File: src/rtl/sram_arb_pkg.sv
// Shared types and constants for the two-port SRAM arbiter.
package sram_arb_pkg;

  localparam int ADDR_W = 18;
  localparam int DATA_W = 32;
  localparam int CNT_W  = 4;

  localparam logic PORT0 = 1'b0;
  localparam logic PORT1 = 1'b1;

  typedef enum logic [1:0] {
    ST_IDLE,
    ST_SETUP,
    ST_ACCESS,
    ST_HOLD
  } state_e;

endpackage

File: src/rtl/sram_arb_pick.sv
// Winner selection between the two requesters.
// SRAM_ARB_FIXED_PRIO_EN: port 0 always wins; otherwise round-robin on last-served.
module sram_arb_pick
  import sram_arb_pkg::*;
(
  input  logic i_req0,
  input  logic i_req1,
  input  logic i_last,
  output logic o_winner
);

`ifdef SRAM_ARB_FIXED_PRIO_EN
  logic w_unused_last;
  assign w_unused_last = i_last;
  assign o_winner      = i_req0 ? PORT0 : PORT1;
`else
  always_comb begin
    // NOTE: default first so every path assigns o_winner and no latch is inferred.
    o_winner = PORT0;
    if (i_req0 && i_req1) o_winner = ~i_last;
    else if (i_req1)      o_winner = PORT1;
  end
`endif

endmodule

File: src/rtl/sram_arbiter.sv
// Two-port arbiter for an asynchronous SRAM: IDLE -> SETUP -> ACCESS x WAIT_CYC -> HOLD.
// Define SRAM_ARB_FIXED_PRIO_EN to give port 0 absolute priority instead of round-robin.
module sram_arbiter
  import sram_arb_pkg::*;
#(
  parameter int WAIT_CYC = 2
) (
  input  logic              clk,
  input  logic              reset_n,
  input  logic              p0_req,
  input  logic              p1_req,
  input  logic              p0_we,
  input  logic              p1_we,
  input  logic [ADDR_W-1:0] p0_addr,
  input  logic [ADDR_W-1:0] p1_addr,
  input  logic [DATA_W-1:0] p0_wd,
  input  logic [DATA_W-1:0] p1_wd,
  output logic              p0_ack,
  output logic              p1_ack,
  output logic [DATA_W-1:0] p0_rd,
  output logic [DATA_W-1:0] p1_rd,
  output logic              sram_oe_n,
  output logic              sram_we_n,
  output logic [ADDR_W-1:0] sram_addr,
  output logic [DATA_W-1:0] sram_wd,
  output logic              sram_wd_oe,
  input  logic [DATA_W-1:0] sram_rd,
  output logic              busy,
  output logic              gnt_port
);

  state_e           r_state, w_state_nx;
  logic [CNT_W-1:0] r_cnt;
  logic             r_last, r_gnt, r_we;
  logic             w_winner, w_load, w_last_acc;
  logic             w_we_nx, w_gnt_nx;
  logic             w_oe_n_nx, w_we_n_nx, w_wd_oe_nx, w_busy_nx, w_ack0_nx, w_ack1_nx;

  sram_arb_pick u_pick (
    .i_req0   (p0_req),
    .i_req1   (p1_req),
    .i_last   (r_last),
    .o_winner (w_winner)
  );

  assign w_load     = (r_state == ST_IDLE) && (p0_req || p1_req);
  assign w_last_acc = (r_state == ST_ACCESS) && (r_cnt == '0);

  always_comb begin
    w_state_nx = r_state;
    unique case (r_state)
      ST_IDLE:   if (p0_req || p1_req) w_state_nx = ST_SETUP;
      ST_SETUP:  w_state_nx = ST_ACCESS;
      ST_ACCESS: if (r_cnt == '0) w_state_nx = ST_HOLD;
      ST_HOLD:   w_state_nx = ST_IDLE;
      default:   w_state_nx = ST_IDLE;
    endcase
  end

  // Outputs are decoded from the next state so each pin leaves a flop in the cycle it applies to.
  always_comb begin
    w_we_nx    = w_load ? (w_winner ? p1_we : p0_we) : r_we;
    w_gnt_nx   = w_load ? w_winner : r_gnt;
    w_busy_nx  = (w_state_nx != ST_IDLE);
    w_wd_oe_nx = w_busy_nx && w_we_nx;
    w_oe_n_nx  = !((w_state_nx == ST_ACCESS) && !w_we_nx);
    w_we_n_nx  = !((w_state_nx == ST_ACCESS) && w_we_nx);
    w_ack0_nx  = (w_state_nx == ST_HOLD) && (w_gnt_nx == PORT0);
    w_ack1_nx  = (w_state_nx == ST_HOLD) && (w_gnt_nx == PORT1);
  end

  // NOTE: sequential state uses non-blocking assignments so every flop samples pre-edge values.
  always_ff @(posedge clk or negedge reset_n) begin
    if (!reset_n) begin
      r_state    <= ST_IDLE;
      r_cnt      <= '0;
      r_last     <= PORT1;
      r_gnt      <= PORT0;
      r_we       <= 1'b0;
      sram_addr  <= '0;
      sram_wd    <= '0;
      sram_oe_n  <= 1'b1;
      sram_we_n  <= 1'b1;
      sram_wd_oe <= 1'b0;
      busy       <= 1'b0;
      p0_ack     <= 1'b0;
      p1_ack     <= 1'b0;
      p0_rd      <= '0;
      p1_rd      <= '0;
    end else begin
      r_state    <= w_state_nx;
      sram_oe_n  <= w_oe_n_nx;
      sram_we_n  <= w_we_n_nx;
      sram_wd_oe <= w_wd_oe_nx;
      busy       <= w_busy_nx;
      p0_ack     <= w_ack0_nx;
      p1_ack     <= w_ack1_nx;

      if (w_load) begin
        r_we      <= w_we_nx;
        r_gnt     <= w_winner;
        r_last    <= w_winner;
        sram_addr <= w_winner ? p1_addr : p0_addr;
        sram_wd   <= w_winner ? p1_wd : p0_wd;
      end

      if ((w_state_nx == ST_ACCESS) && (r_state != ST_ACCESS))
        r_cnt <= CNT_W'(WAIT_CYC - 1);
      else if ((r_state == ST_ACCESS) && (r_cnt != '0))
        r_cnt <= r_cnt - 1'b1;

      if (w_last_acc && !r_we) begin
        if (r_gnt == PORT1) p1_rd <= sram_rd;
        else                p0_rd <= sram_rd;
      end
    end
  end

  assign gnt_port = r_gnt;

endmodule

File: config.mk
export PLATFORM = ihp-sg13g2
export DESIGN_NAME = sram_arbiter
export DESIGN_NICKNAME = d
export VERILOG_FILES = /design/src/rtl/sram_arb_pkg.sv /design/src/rtl/sram_arb_pick.sv /design/src/rtl/sram_arbiter.sv
export SDC_FILE = /design/constraint.sdc
export NUM_CORES = 1
export LEC_CHECK = 0
export ABC_CLOCK_PERIOD_IN_PS = 1200
export BUFFER_PORTS_ARGS = -buffer_cell sg13g2_buf_4
export CAP_MARGIN = 20
export CORE_MARGIN = 20
export CORE_UTILIZATION = 40
export DETAILED_ROUTE_END_ITERATION = 6
export PLACE_DENSITY = 0.73
export SYNTH_ARGS = -nofsm -noshare
export SYNTH_HDL_FRONTEND = slang
export SYNTH_SLANG_ARGS = --single-unit
File: constraint.sdc
create_clock -name clk -period 1.2 [get_ports clk]
set_input_delay 0.06 -clock clk [delete_from_list [all_inputs] [get_ports clk]]
set_output_delay 0.06 -clock clk [all_outputs]
set_load 0.005 [all_outputs]
==> results of run 1 <==
[power by group through the flow]
stage / registers [W] / clock network (W) / logic, W
5_1_grt: 0.00970 / 0.00579 / 0.00642
2_1_floorplan: 0.00934 / 0 / 0.00230
3_5_place_dp: 0.00954 / 0 / 0.00569
3_3_place_gp: 0.00952 / 0 / 0.00559
6_report: 0.00954 / 0.00553 / 0.00606
4_1_cts: 0.00954 / 0.00557 / 0.00598
[worst max path at each step]
| stage | to | slack, ns | depth (start not counted) |
|---|---|---|---|
| floorplan | p0_rd[10]$_DFFE_PN0P_ | 0.01 | 6 |
| global placement | p0_rd[3]$_DFFE_PN0P_ | 0.09 | 6 |
| detailed placement | p0_rd[7]$_DFFE_PN0P_ | 0.05 | 6 |
| CTS | p0_rd[8]$_DFFE_PN0P_ | 0.03 | 6 |
| global route | p0_rd[28]$_DFFE_PN0P_ | 0.004 | 6 |
| finish | p0_rd[8]$_DFFE_PN0P_ | 0.04 | 6 |
[routing by layer]
layer,vias to the layer above,share of wire,routed length [um],GRT usage
Metal1,2401,-,-,-
Metal2,2415,0.52,15730,0.2536
Metal4,0,0.028,852,0.001354
Metal5,-,0,0,0
Metal3,124,0.46,13950,0.1639
[synthesized netlist by cell type, types with 2 or more instances]
library cell,n
nor2b_1,5
inv_1,6
mux2_1,164
nand2b_1,4
dfrbpq_1,129
buf_1,13
a221oi_1,2
buf_8,4
mux2_2,2
and2_1,3
or2_1,2
nand2_1,6
nor2_1,5
o21ai_1,7
a21oi_1,7
buf_2,5
[worst reg2reg max path, delay by kind of cell (launching register included)]
kind | cells | stage delay [ns]
buf+inv | 2 | 0.26
flops | 1 | 0.22
simple gates | 3 | 0.38
mux | 1 | 0.20
[registers in the layout, indices dropped and copies added, names as in the netlist]
| register | cells |
|---|---|
| busy | 1 |
| r_last | 1 |
| p1_rd | 32 |
| sram_addr | 18 |
| gnt_port | 1 |
| sram_wd_oe | 1 |
| sram_oe_n | 1 |
| sram_wd | 32 |
| r_cnt | 4 |
| p0_ack | 1 |
| p1_ack | 1 |
| sram_we_n | 1 |
| r_state | 2 |
| r_we | 1 |
| p0_rd | 32 |
[final cells by class]
class / instances / area, sq um
Inverter: 6 / 32.66
Clock inverter: 1 / 5.443
Multi-Input combinational cell: 216 / 3493
Clock buffer: 50 / 1511
Fill cell: 883 / 6739
Sequential cell: 129 / 6321
Timing Repair Buffer: 450 / 6521
[cell families (layout without fill, tap and decap cells)]
| family | count (synthesis) | after routing | share of synthesized area |
|---|---|---|---|
| buffers and inverters | 29 | 507 | 0.03082 |
| DFF | 129 | 129 | 0.6242 |
| muxes | 166 | 166 | 0.2979 |
| AOI/OAI and AO/OA | 17 | 17 | 0.01648 |
| and+or+nand+nor | 33 | 33 | 0.03065 |
[stage by stage]
step / util / total power (W) / area [sq um]
2_1_floorplan: - / 0.01164 / 10130
3_3_place_gp: 0.5775 / 0.01511 / 14220
3_5_place_dp: 0.5775 / 0.01523 / 14220
4_1_cts: 0.7253 / 0.02109 / 17860
5_1_grt: 0.7263 / 0.02192 / 17880
6_report: 0.7263 / 0.02113 / 17880
[timing repair]
item | in CTS | in global routing
setup buffers | 0 | 0
hold buffers | 130 | 1
endpoints found under the setup margin | 0 | 14
endpoints found under the hold margin | 118 | 1
gates resized for setup | 0 | 3
[cell usage in the layout, fill, tap and decap left out]
| cell type | count |
|---|---|
| a21oi_1 | 7 |
| a221oi_1 | 2 |
| a22oi_1 | 1 |
| and2_1 | 3 |
| buf_1 | 38 |
| buf_16 | 17 |
| buf_2 | 12 |
| buf_4 | 263 |
| buf_8 | 39 |
| dfrbpq_1 | 128 |
| dfrbpq_2 | 1 |
| dlygate4sd3_1 | 131 |
| inv_1 | 7 |
| mux2_1 | 164 |
| mux2_2 | 2 |
| nand2_1 | 6 |
| nand2_2 | 1 |
| nand2b_1 | 4 |
| nand4_1 | 1 |
| nor2_1 | 5 |
| nor2b_1 | 5 |
| nor2b_2 | 1 |
| nor3_1 | 1 |
| nor3_2 | 1 |
| nor4_1 | 1 |
| nor4_2 | 1 |
| o21ai_1 | 7 |
| or2_1 | 2 |
| or2_2 | 1 |
==> out/results.ini, run 1 <==
[yosys]
avgSynthCellArea_sq_um=27.07
synth_largest_area_cell=dfrbpq_1
yosysWarnings=1
synthCells=374
synth_top_flop_cell=dfrbpq_1
ys_ff_latch=129
synth_top_area_frac=0.6242
ys_top_cells_by_area=dfrbpq_1 62%, mux2_1 29%, buf_1 0.93%
syn_area_sq_um=10120
yosysUniqueCellTypes=26
syn-num-nets=512
ys_seq_area_frac=0.6242

[drt]
drc=0
wl_um=30530
wl_per_cell_um=35.83
drt_iter0_drc=296
dr.pass1.iters=5
ant_nets=0
num_vias=4940
vias_per_cell=5.798

[worst_setup_path]
worst_r2r_endpoint=p0_rd[8]$_DFFE_PN0P_
crit_path_top_delay_cell=dfrbpq_1
critPathBufInv=2
path_max_fanout=8
worstSetupPathType=reg -> reg
path_cells=nor4_2, nand2_2, nor3_2, buf_8, buf_2, mux2_1
cpLargestDelayFamily=simple AND/OR/NAND/NOR gates
cpPeakStageDelay_ns=0.22
cp-startpoint=r_cnt[2]$_DFFE_PN0P_
worstRegToRegCells=6
rr_startpoint=r_cnt[2]$_DFFE_PN0P_
start_kind=flop
cp.arrival_ns=1.42
worst_setup_path_end_kind=flop
r2r_slack_ns=0.04
required_ns=1.45

[run_status]
violations=max-fanout violations
outcome=finished with violations

[power_and_ir_drop]
p_comb_frac=0.287
leakage_nw=662.5
ir_worst_vdd_mv=14.68
powerDensity_nw_per_um2=1181
pwr-share-seq=0.451
clock_power_share=0.262
switching_share=0.2091
p_int_w=0.01671
p_sw_w=0.004419

[min_path]
hp-class=in -> reg
hold_depth=3
min_from=p0_wd[24]
min_to=sram_wd[24]$_DFFE_PN0P_

[die]
initial_core_util=0.4112
rows=41
nWellTaps=0
die_h_um=199.1
dieWidth_um=199.1
ioPinCount=259
core-area_sq_um=24620
dieArea_sq_um=39640

[finish]
diodes=0
nets=990
drive_gt1_frac=0.3979
syn2layout_area_growth_pct=76.65
final_cells=852

[placed_design]
placed_cells=670
pre_cts_ws_ns=0.04940
dpl.hpwl_um=20130
io_buffer_count=258
place_congestion=0.6219

[sta]
max_slew_margin=0.9047
slew_viol_final=0
worst_slew_pin_slew_ns=0.2390
max_freq_mhz=860.6
fin_crit_ns=1.162
drv_fanout=1
finClkSkew_ns=0.006760
rsz0062_at_grt=no
finalSetupTns_ns=0
min_period_over_period=0.9684
setup_viol=0
worst_slack_ns=0.03796
hold_viol=0
holdWs_ns=0.01239

[clock_tree]
numCtsBuffers=49
root_buffer=buf_8
cts_sinks=129
tritoncts=built
clkTransAtPathRegs_ns=0.03
cts.path.max_buffers=3
clk_latency_ns=0.37
h-tree-depth=5

[global_route]
antenna_found_initial=0
grt_usage=0.1022
grt_pass1_vias=5396
grt_pass1_wl_um=43960
grt_max_degree=17
grt_overflow=0

[flow_run]
drv_cap=0

(Power assumes the default switching activity.)
==> run 2, diff against run 1 <==
Settings changed: ABC_CLOCK_PERIOD_IN_PS 1200 to 1100, PLACE_DENSITY 0.73 to 0.7, SYNTH_HIERARCHICAL from default to 1.
Clock period 1.2 ns to 1.1 ns, I/O delays scaled along.
==> out/results.ini, run 2 <==
[die]
nWellTaps=0
ioPinCount=259
dieWidth_um=199.7
dieArea_sq_um=39880
initial_core_util=0.4130
die_h_um=199.7
core-area_sq_um=24700
rows=41

[drt]
drc=0
vias_per_cell=5.384
ant_nets=0
wl_metal3_um=12960
dr.pass1.iters=4
wl_per_cell_um=34.25
drt_iter0_drc=201
wl_metal2_um=15830
wl_metal4_um=216
num_vias=4560
wl_um=29010

[clock_tree]
h-tree-depth=5
clk_latency_ns=0.36
root_buffer=buf_8
clkTransAtPathRegs_ns=0.03
cts_sinks=129
cts.path.max_buffers=3
numCtsBuffers=49
tritoncts=built

[sta]
setup_viol=0
hold_viol=0
max_slew_margin=0.9020
finClkSkew_ns=0.01094
max_freq_mhz=957.1
finalSetupTns_ns=0
min_period_over_period=0.9498
rsz0062_at_grt=yes
fin_crit_ns=1.045
slew_viol_final=0
drv_fanout=1
worst_slew_pin_slew_ns=0.2456

[placed_design]
place_congestion=0.6168
dpl-instance-area_sq_um=14130
io_buffer_count=258
dpl.hpwl_um=20310

[worst_setup_path]
worstSetupPathType=reg -> reg
start_kind=flop
cpLargestDelayFamily=simple AND/OR/NAND/NOR gates
critPathBufInv=2
cp_common_cell=buf_4
r2r_slack_ns=0.06
path_max_fanout=8
cp.arrival_ns=1.28
path_cells=nor2b_2, nand4_1, buf_4, buf_4, mux2_1
cpPeakStageDelay_ns=0.21
required_ns=1.34
rr_startpoint=r_state[1]$_DFF_PN0_
cp-startpoint=r_state[1]$_DFF_PN0_
worst_setup_path_end_kind=flop
crit_path_top_delay_cell=dfrbpq_2

[finish]
drive_gt1_frac=0.4085
diodes=0
final_common_cell=buf_4
postLayoutCoreUtil=0.7172
stdcell_area_sq_um=17710
fillers=935
multi_input_area_sq_um=3504
final_cell_mix=272 x buf_4, 165 x mux2_1, 128 x dfrbpq_1, 122 x dlygate4sd3_1, 34 x buf_8
seq_area_sq_um=6321
nets=986
reg_top3=p0_rd (32), p1_rd (32), sram_wd (32)
syn2layout_area_growth_pct=73.66

[yosys]
ys_top_cells_by_area=dfrbpq_1 62%, mux2_1 29%, buf_8 1.6%
synth_top_flop_cell=dfrbpq_1
synth_top_area_frac=0.6195
synthCells=377
ys_ff_latch=129
yosysUniqueCellTypes=27
avgSynthCellArea_sq_um=27.06
synth_common_cells=165 x mux2_1, 129 x dfrbpq_1, 8 x buf_4
syn-num-nets=515
yosysWarnings=4
synth_largest_area_cell=dfrbpq_1
syn_area_sq_um=10200
ys_seq_area_frac=0.6195
synth.most_common_cell=mux2_1

[power_and_ir_drop]
p_int_w=0.01832
p_comb_frac=0.288
leakage_nw=665.6
pwr-share-seq=0.453
ir_worst_vdd_mv=18.57
p_sw_w=0.004796
switching_share=0.2075
powerDensity_nw_per_um2=1305
clock_power_share=0.259

[global_route]
antenna_found_initial=0
grt_usage=0.09618
grt_pass1_vias=5212
grt_max_degree=17
grt_pass1_wl_um=42270
grt_overflow=0

[min_path]
min_from=p1_wd[10]
hp-class=in -> reg

[run_status]
outcome=finished with violations
violations=max-fanout violations

[flow_run]
drv_cap=0

==> run 2: routing by layer <==
| metal | GRT usage | up-vias | share of wire |
|---|---|---|---|
| Metal1 | - | 2390 | - |
| Metal2 | 0.2428 | 2136 | 0.55 |
| Metal3 | 0.1519 | 34 | 0.45 |
| Metal4 | 0 | 0 | 0.0074 |
| Metal5 | 0 | - | 0 |
==> run 2: power groups by stage <==
stage	clock, W	combinational (W)	sequential [W]
after floorplan	0	0.00272	0.0102
after global placement	0	0.00616	0.0104
after detailed placement	0	0.00625	0.0105
after CTS	0.00603	0.00654	0.0105
after global routing	0.00627	0.00707	0.0107
final	0.00599	0.00666	0.0105
==> run 2: area by class of cell <==
cell class / count / share of cell area
repair buffers: 443 / 0.3582
flip-flops and latches: 129 / 0.3569
multi-input cells: 219 / 0.1978
clock buffers: 49 / 0.08491
inverters: 6 / 0.001946
clock inverters: 1 / 0.0003073
==> run 2: path summary, 6_finish.rpt <==
kind | to | depth (start not counted)
worst max-delay path | p1_rd[28]$_DFFE_PN0P_ | 5
worst min-delay path | sram_wd[10]$_DFFE_PN0P_ | 3
worst max register to register | p1_rd[28]$_DFFE_PN0P_ | 5
worst min register to register | r_last$_DFFE_PN1P_ | 2
max in group asynchronous | p0_rd[16]$_DFFE_PN0P_ | 3
min in group asynchronous | r_cnt[2]$_DFFE_PN0P_ | 2
==> run 2: worst register-to-register path, delay by kind of cell (launching register included) <==
family | cells | stage delay (ns)
buf+inv | 2 | 0.26
flops | 1 | 0.21
mux | 1 | 0.17
simple gates | 2 | 0.29
==> run 2: cells by family (layout without fill, tap and decap cells) <==
| logic type | after synthesis | in the layout | share of synthesized area |
|---|---|---|---|
| AOI/OAI and AO/OA | 13 | 13 | 0.01316 |
| buffers and inverters | 29 | 499 | 0.03700 |
| DFF | 129 | 129 | 0.6195 |
| muxes | 165 | 165 | 0.2935 |
| and+or+nand+nor | 41 | 41 | 0.03682 |
==> run 2: repair_timing <==
item / CTS / global route
gates resized for setup: 0 / 16
hold endpoints to repair: 109 / 1
setup buffers: 0 / 2
hold buffers: 121 / 1
setup endpoints to repair: 0 / 84
==> run 2: stage by stage <==
stage | setup WS [ns] | total power, W | hold WS [ns] | std cells
final | 0.05518 | 0.02312 | 0.008680 | 847
after global routing | -0.007268 | 0.02400 | 0.002496 | 847
after CTS | 0.008187 | 0.02303 | 0.0004421 | 844
after detailed placement | 0.009482 | 0.01671 | 0.2549 | 673
after global placement | 0.02180 | 0.01657 | 0.2537 | 673
after floorplan | 0.1012 | 0.01292 | 0.1520 | 377
==> run 3, diff against run 2 <==
Settings changed: CAP_MARGIN 20 to 0, RECOVER_POWER from default to 25, SKIP_CTS_REPAIR_TIMING from default to 1.
==> out/results.ini, run 3 (synthesis gave the netlist of run 2 again) <==
[run_status]
outcome=finished with violations
violations=negative hold slack, max-fanout violations

[clock_tree]
h-tree-depth=5
root_buffer=buf_8
cts_sinks=129
numCtsBuffers=49
clk_latency_ns=0.36
clkTransAtPathRegs_ns=0.02
cts.path.max_buffers=3
tritoncts=built

[worst_setup_path]
cpPeakStageDelay_ns=0.18
path_cells=inv_1, a21oi_2, buf_2, buf_4, mux2_1, mux2_1
cpLargestDelayFamily=buffers and inverters
crit_path_top_delay_cell=dfrbpq_1
cp_common_cell=mux2_1
worst_setup_path_end_kind=flop
worstSetupPathType=reg -> reg
critPathBufInv=3
required_ns=1.34
cp.arrival_ns=1.28
path_max_fanout=8
start_kind=flop

[drt]
wl_metal3_um=12800
ant_nets=0
drt_iter0_drc=225
wl_metal2_um=14440
dr.pass1.iters=4
drc=0
num_vias=4517
wl_metal4_um=443
wl_per_cell_um=33.32
wl_um=27690
vias_per_cell=5.436

[power_and_ir_drop]
powerDensity_nw_per_um2=1318
ir_worst_vdd_mv=15.66
leakage_nw=675.0

[finish]
final_common_cell=buf_4
final_cells=831
fillers=952
drive_gt1_frac=0.4055
diodes=0
final_cell_mix=270 x buf_4, 165 x mux2_1, 128 x dfrbpq_1, 108 x dlygate4sd3_1, 37 x buf_1
nets=970
reg_top3=p0_rd (32), p1_rd (32), sram_wd (32)
syn2layout_area_growth_pct=71.01
stdcell_area_sq_um=17440

[die]
initial_core_util=0.4130
core-area_sq_um=24700
rows=41
die_h_um=199.7
dieWidth_um=199.7
nWellTaps=0
dieArea_sq_um=39880
ioPinCount=259

[placed_design]
place_congestion=0.6168
pre_cts_ws_ns=0.009482
placed_cells=673
dpl-instance-area_sq_um=14130
dpl.hpwl_um=20310
io_buffer_count=258

[global_route]
grt_usage=0.08227
grt_max_degree=17
antenna_found_initial=0
grt_pass1_vias=4649
grt_pass1_wl_um=36240
grt_overflow=0

[sta]
hold_viol=1
finalSetupTns_ns=0
holdWs_ns=-0.001282
drv_fanout=1
worst_slack_ns=0.05818
rsz0062_at_grt=yes
finClkSkew_ns=0.009944
min_period_over_period=0.9471
slew_viol_final=0
max_slew_margin=0.9045
max_freq_mhz=959.9
setup_viol=0
worst_slew_pin_slew_ns=0.2394
fin_crit_ns=1.042

[min_path]
hp-class=in -> reg

[flow_run]
drv_cap=0

run 3: cell count changes in the layout (fill, tap and decap cells not counted):
cell | previous run | this run
dlygate4sd3_1 | 122 | 108
buf_1 | 30 | 37
buf_2 | 18 | 11
buf_4 | 272 | 270
run 3: worst reg2reg max path, stage delays in order (launching register included):
cell      delay, ns
dfrbpq_1       0.18
inv_1          0.04
a21oi_2        0.09
buf_2          0.15
buf_4          0.16
mux2_1         0.18
mux2_1         0.12
run 3: layout make-up:
cell class,instances,area [sq um],share of cell area
clock buffers,49,1504,0.08623
clock inverters,1,5.443,0.0003120
inverters,6,34.47,0.001976
multi-input cells,219,3504,0.2009
flip-flops and latches,129,6321,0.3624
repair buffers,427,6075,0.3482
run 3: per-layer routing:
layer | vias to the layer above | share of wire | global-route usage
Metal1 | 2357 | - | -
Metal2 | 2110 | 0.52 | 0.1891
Metal3 | 50 | 0.46 | 0.1445
Metal4 | 0 | 0.016 | 0
Metal5 | - | 0 | 0
run 3: final timing paths:
check / from / endpoint / slack, ns / cells after the start
worst max-delay path: r_last$_DFFE_PN1P_ / sram_addr[6]$_DFFE_PN0P_ / 0.06 / 6
worst min register to register: r_last$_DFFE_PN1P_ / r_last$_DFFE_PN1P_ / 0.28 / 2
worst min-delay path: p0_addr[15] / sram_addr[15]$_DFFE_PN0P_ / -0.001 / 3
min in group asynchronous: reset_n / r_cnt[2]$_DFFE_PN0P_ / 0.15 / 2
worst max register to register: r_last$_DFFE_PN1P_ / sram_addr[6]$_DFFE_PN0P_ / 0.06 / 6
max in group asynchronous: reset_n / p1_rd[19]$_DFFE_PN0P_ / 0.51 / 3
run 3: power breakdown:
part	switching, W	internal, W
clock	0.00168	0.00430
sequential	0.000933	0.00952
combinational	0.00210	0.00446
run 3: per-stage QoR:
step	power [W]	utilization	hold slack (ns)
6_report	0.02299	0.7063	-0.001282
5_1_grt	0.02392	0.7063	0.0001252
4_1_cts	0.02276	0.6333	-0.1396
3_5_place_dp	0.01671	0.5722	0.2549
3_3_place_gp	0.01657	0.5722	0.2537
2_1_floorplan	0.01292	-	0.1520
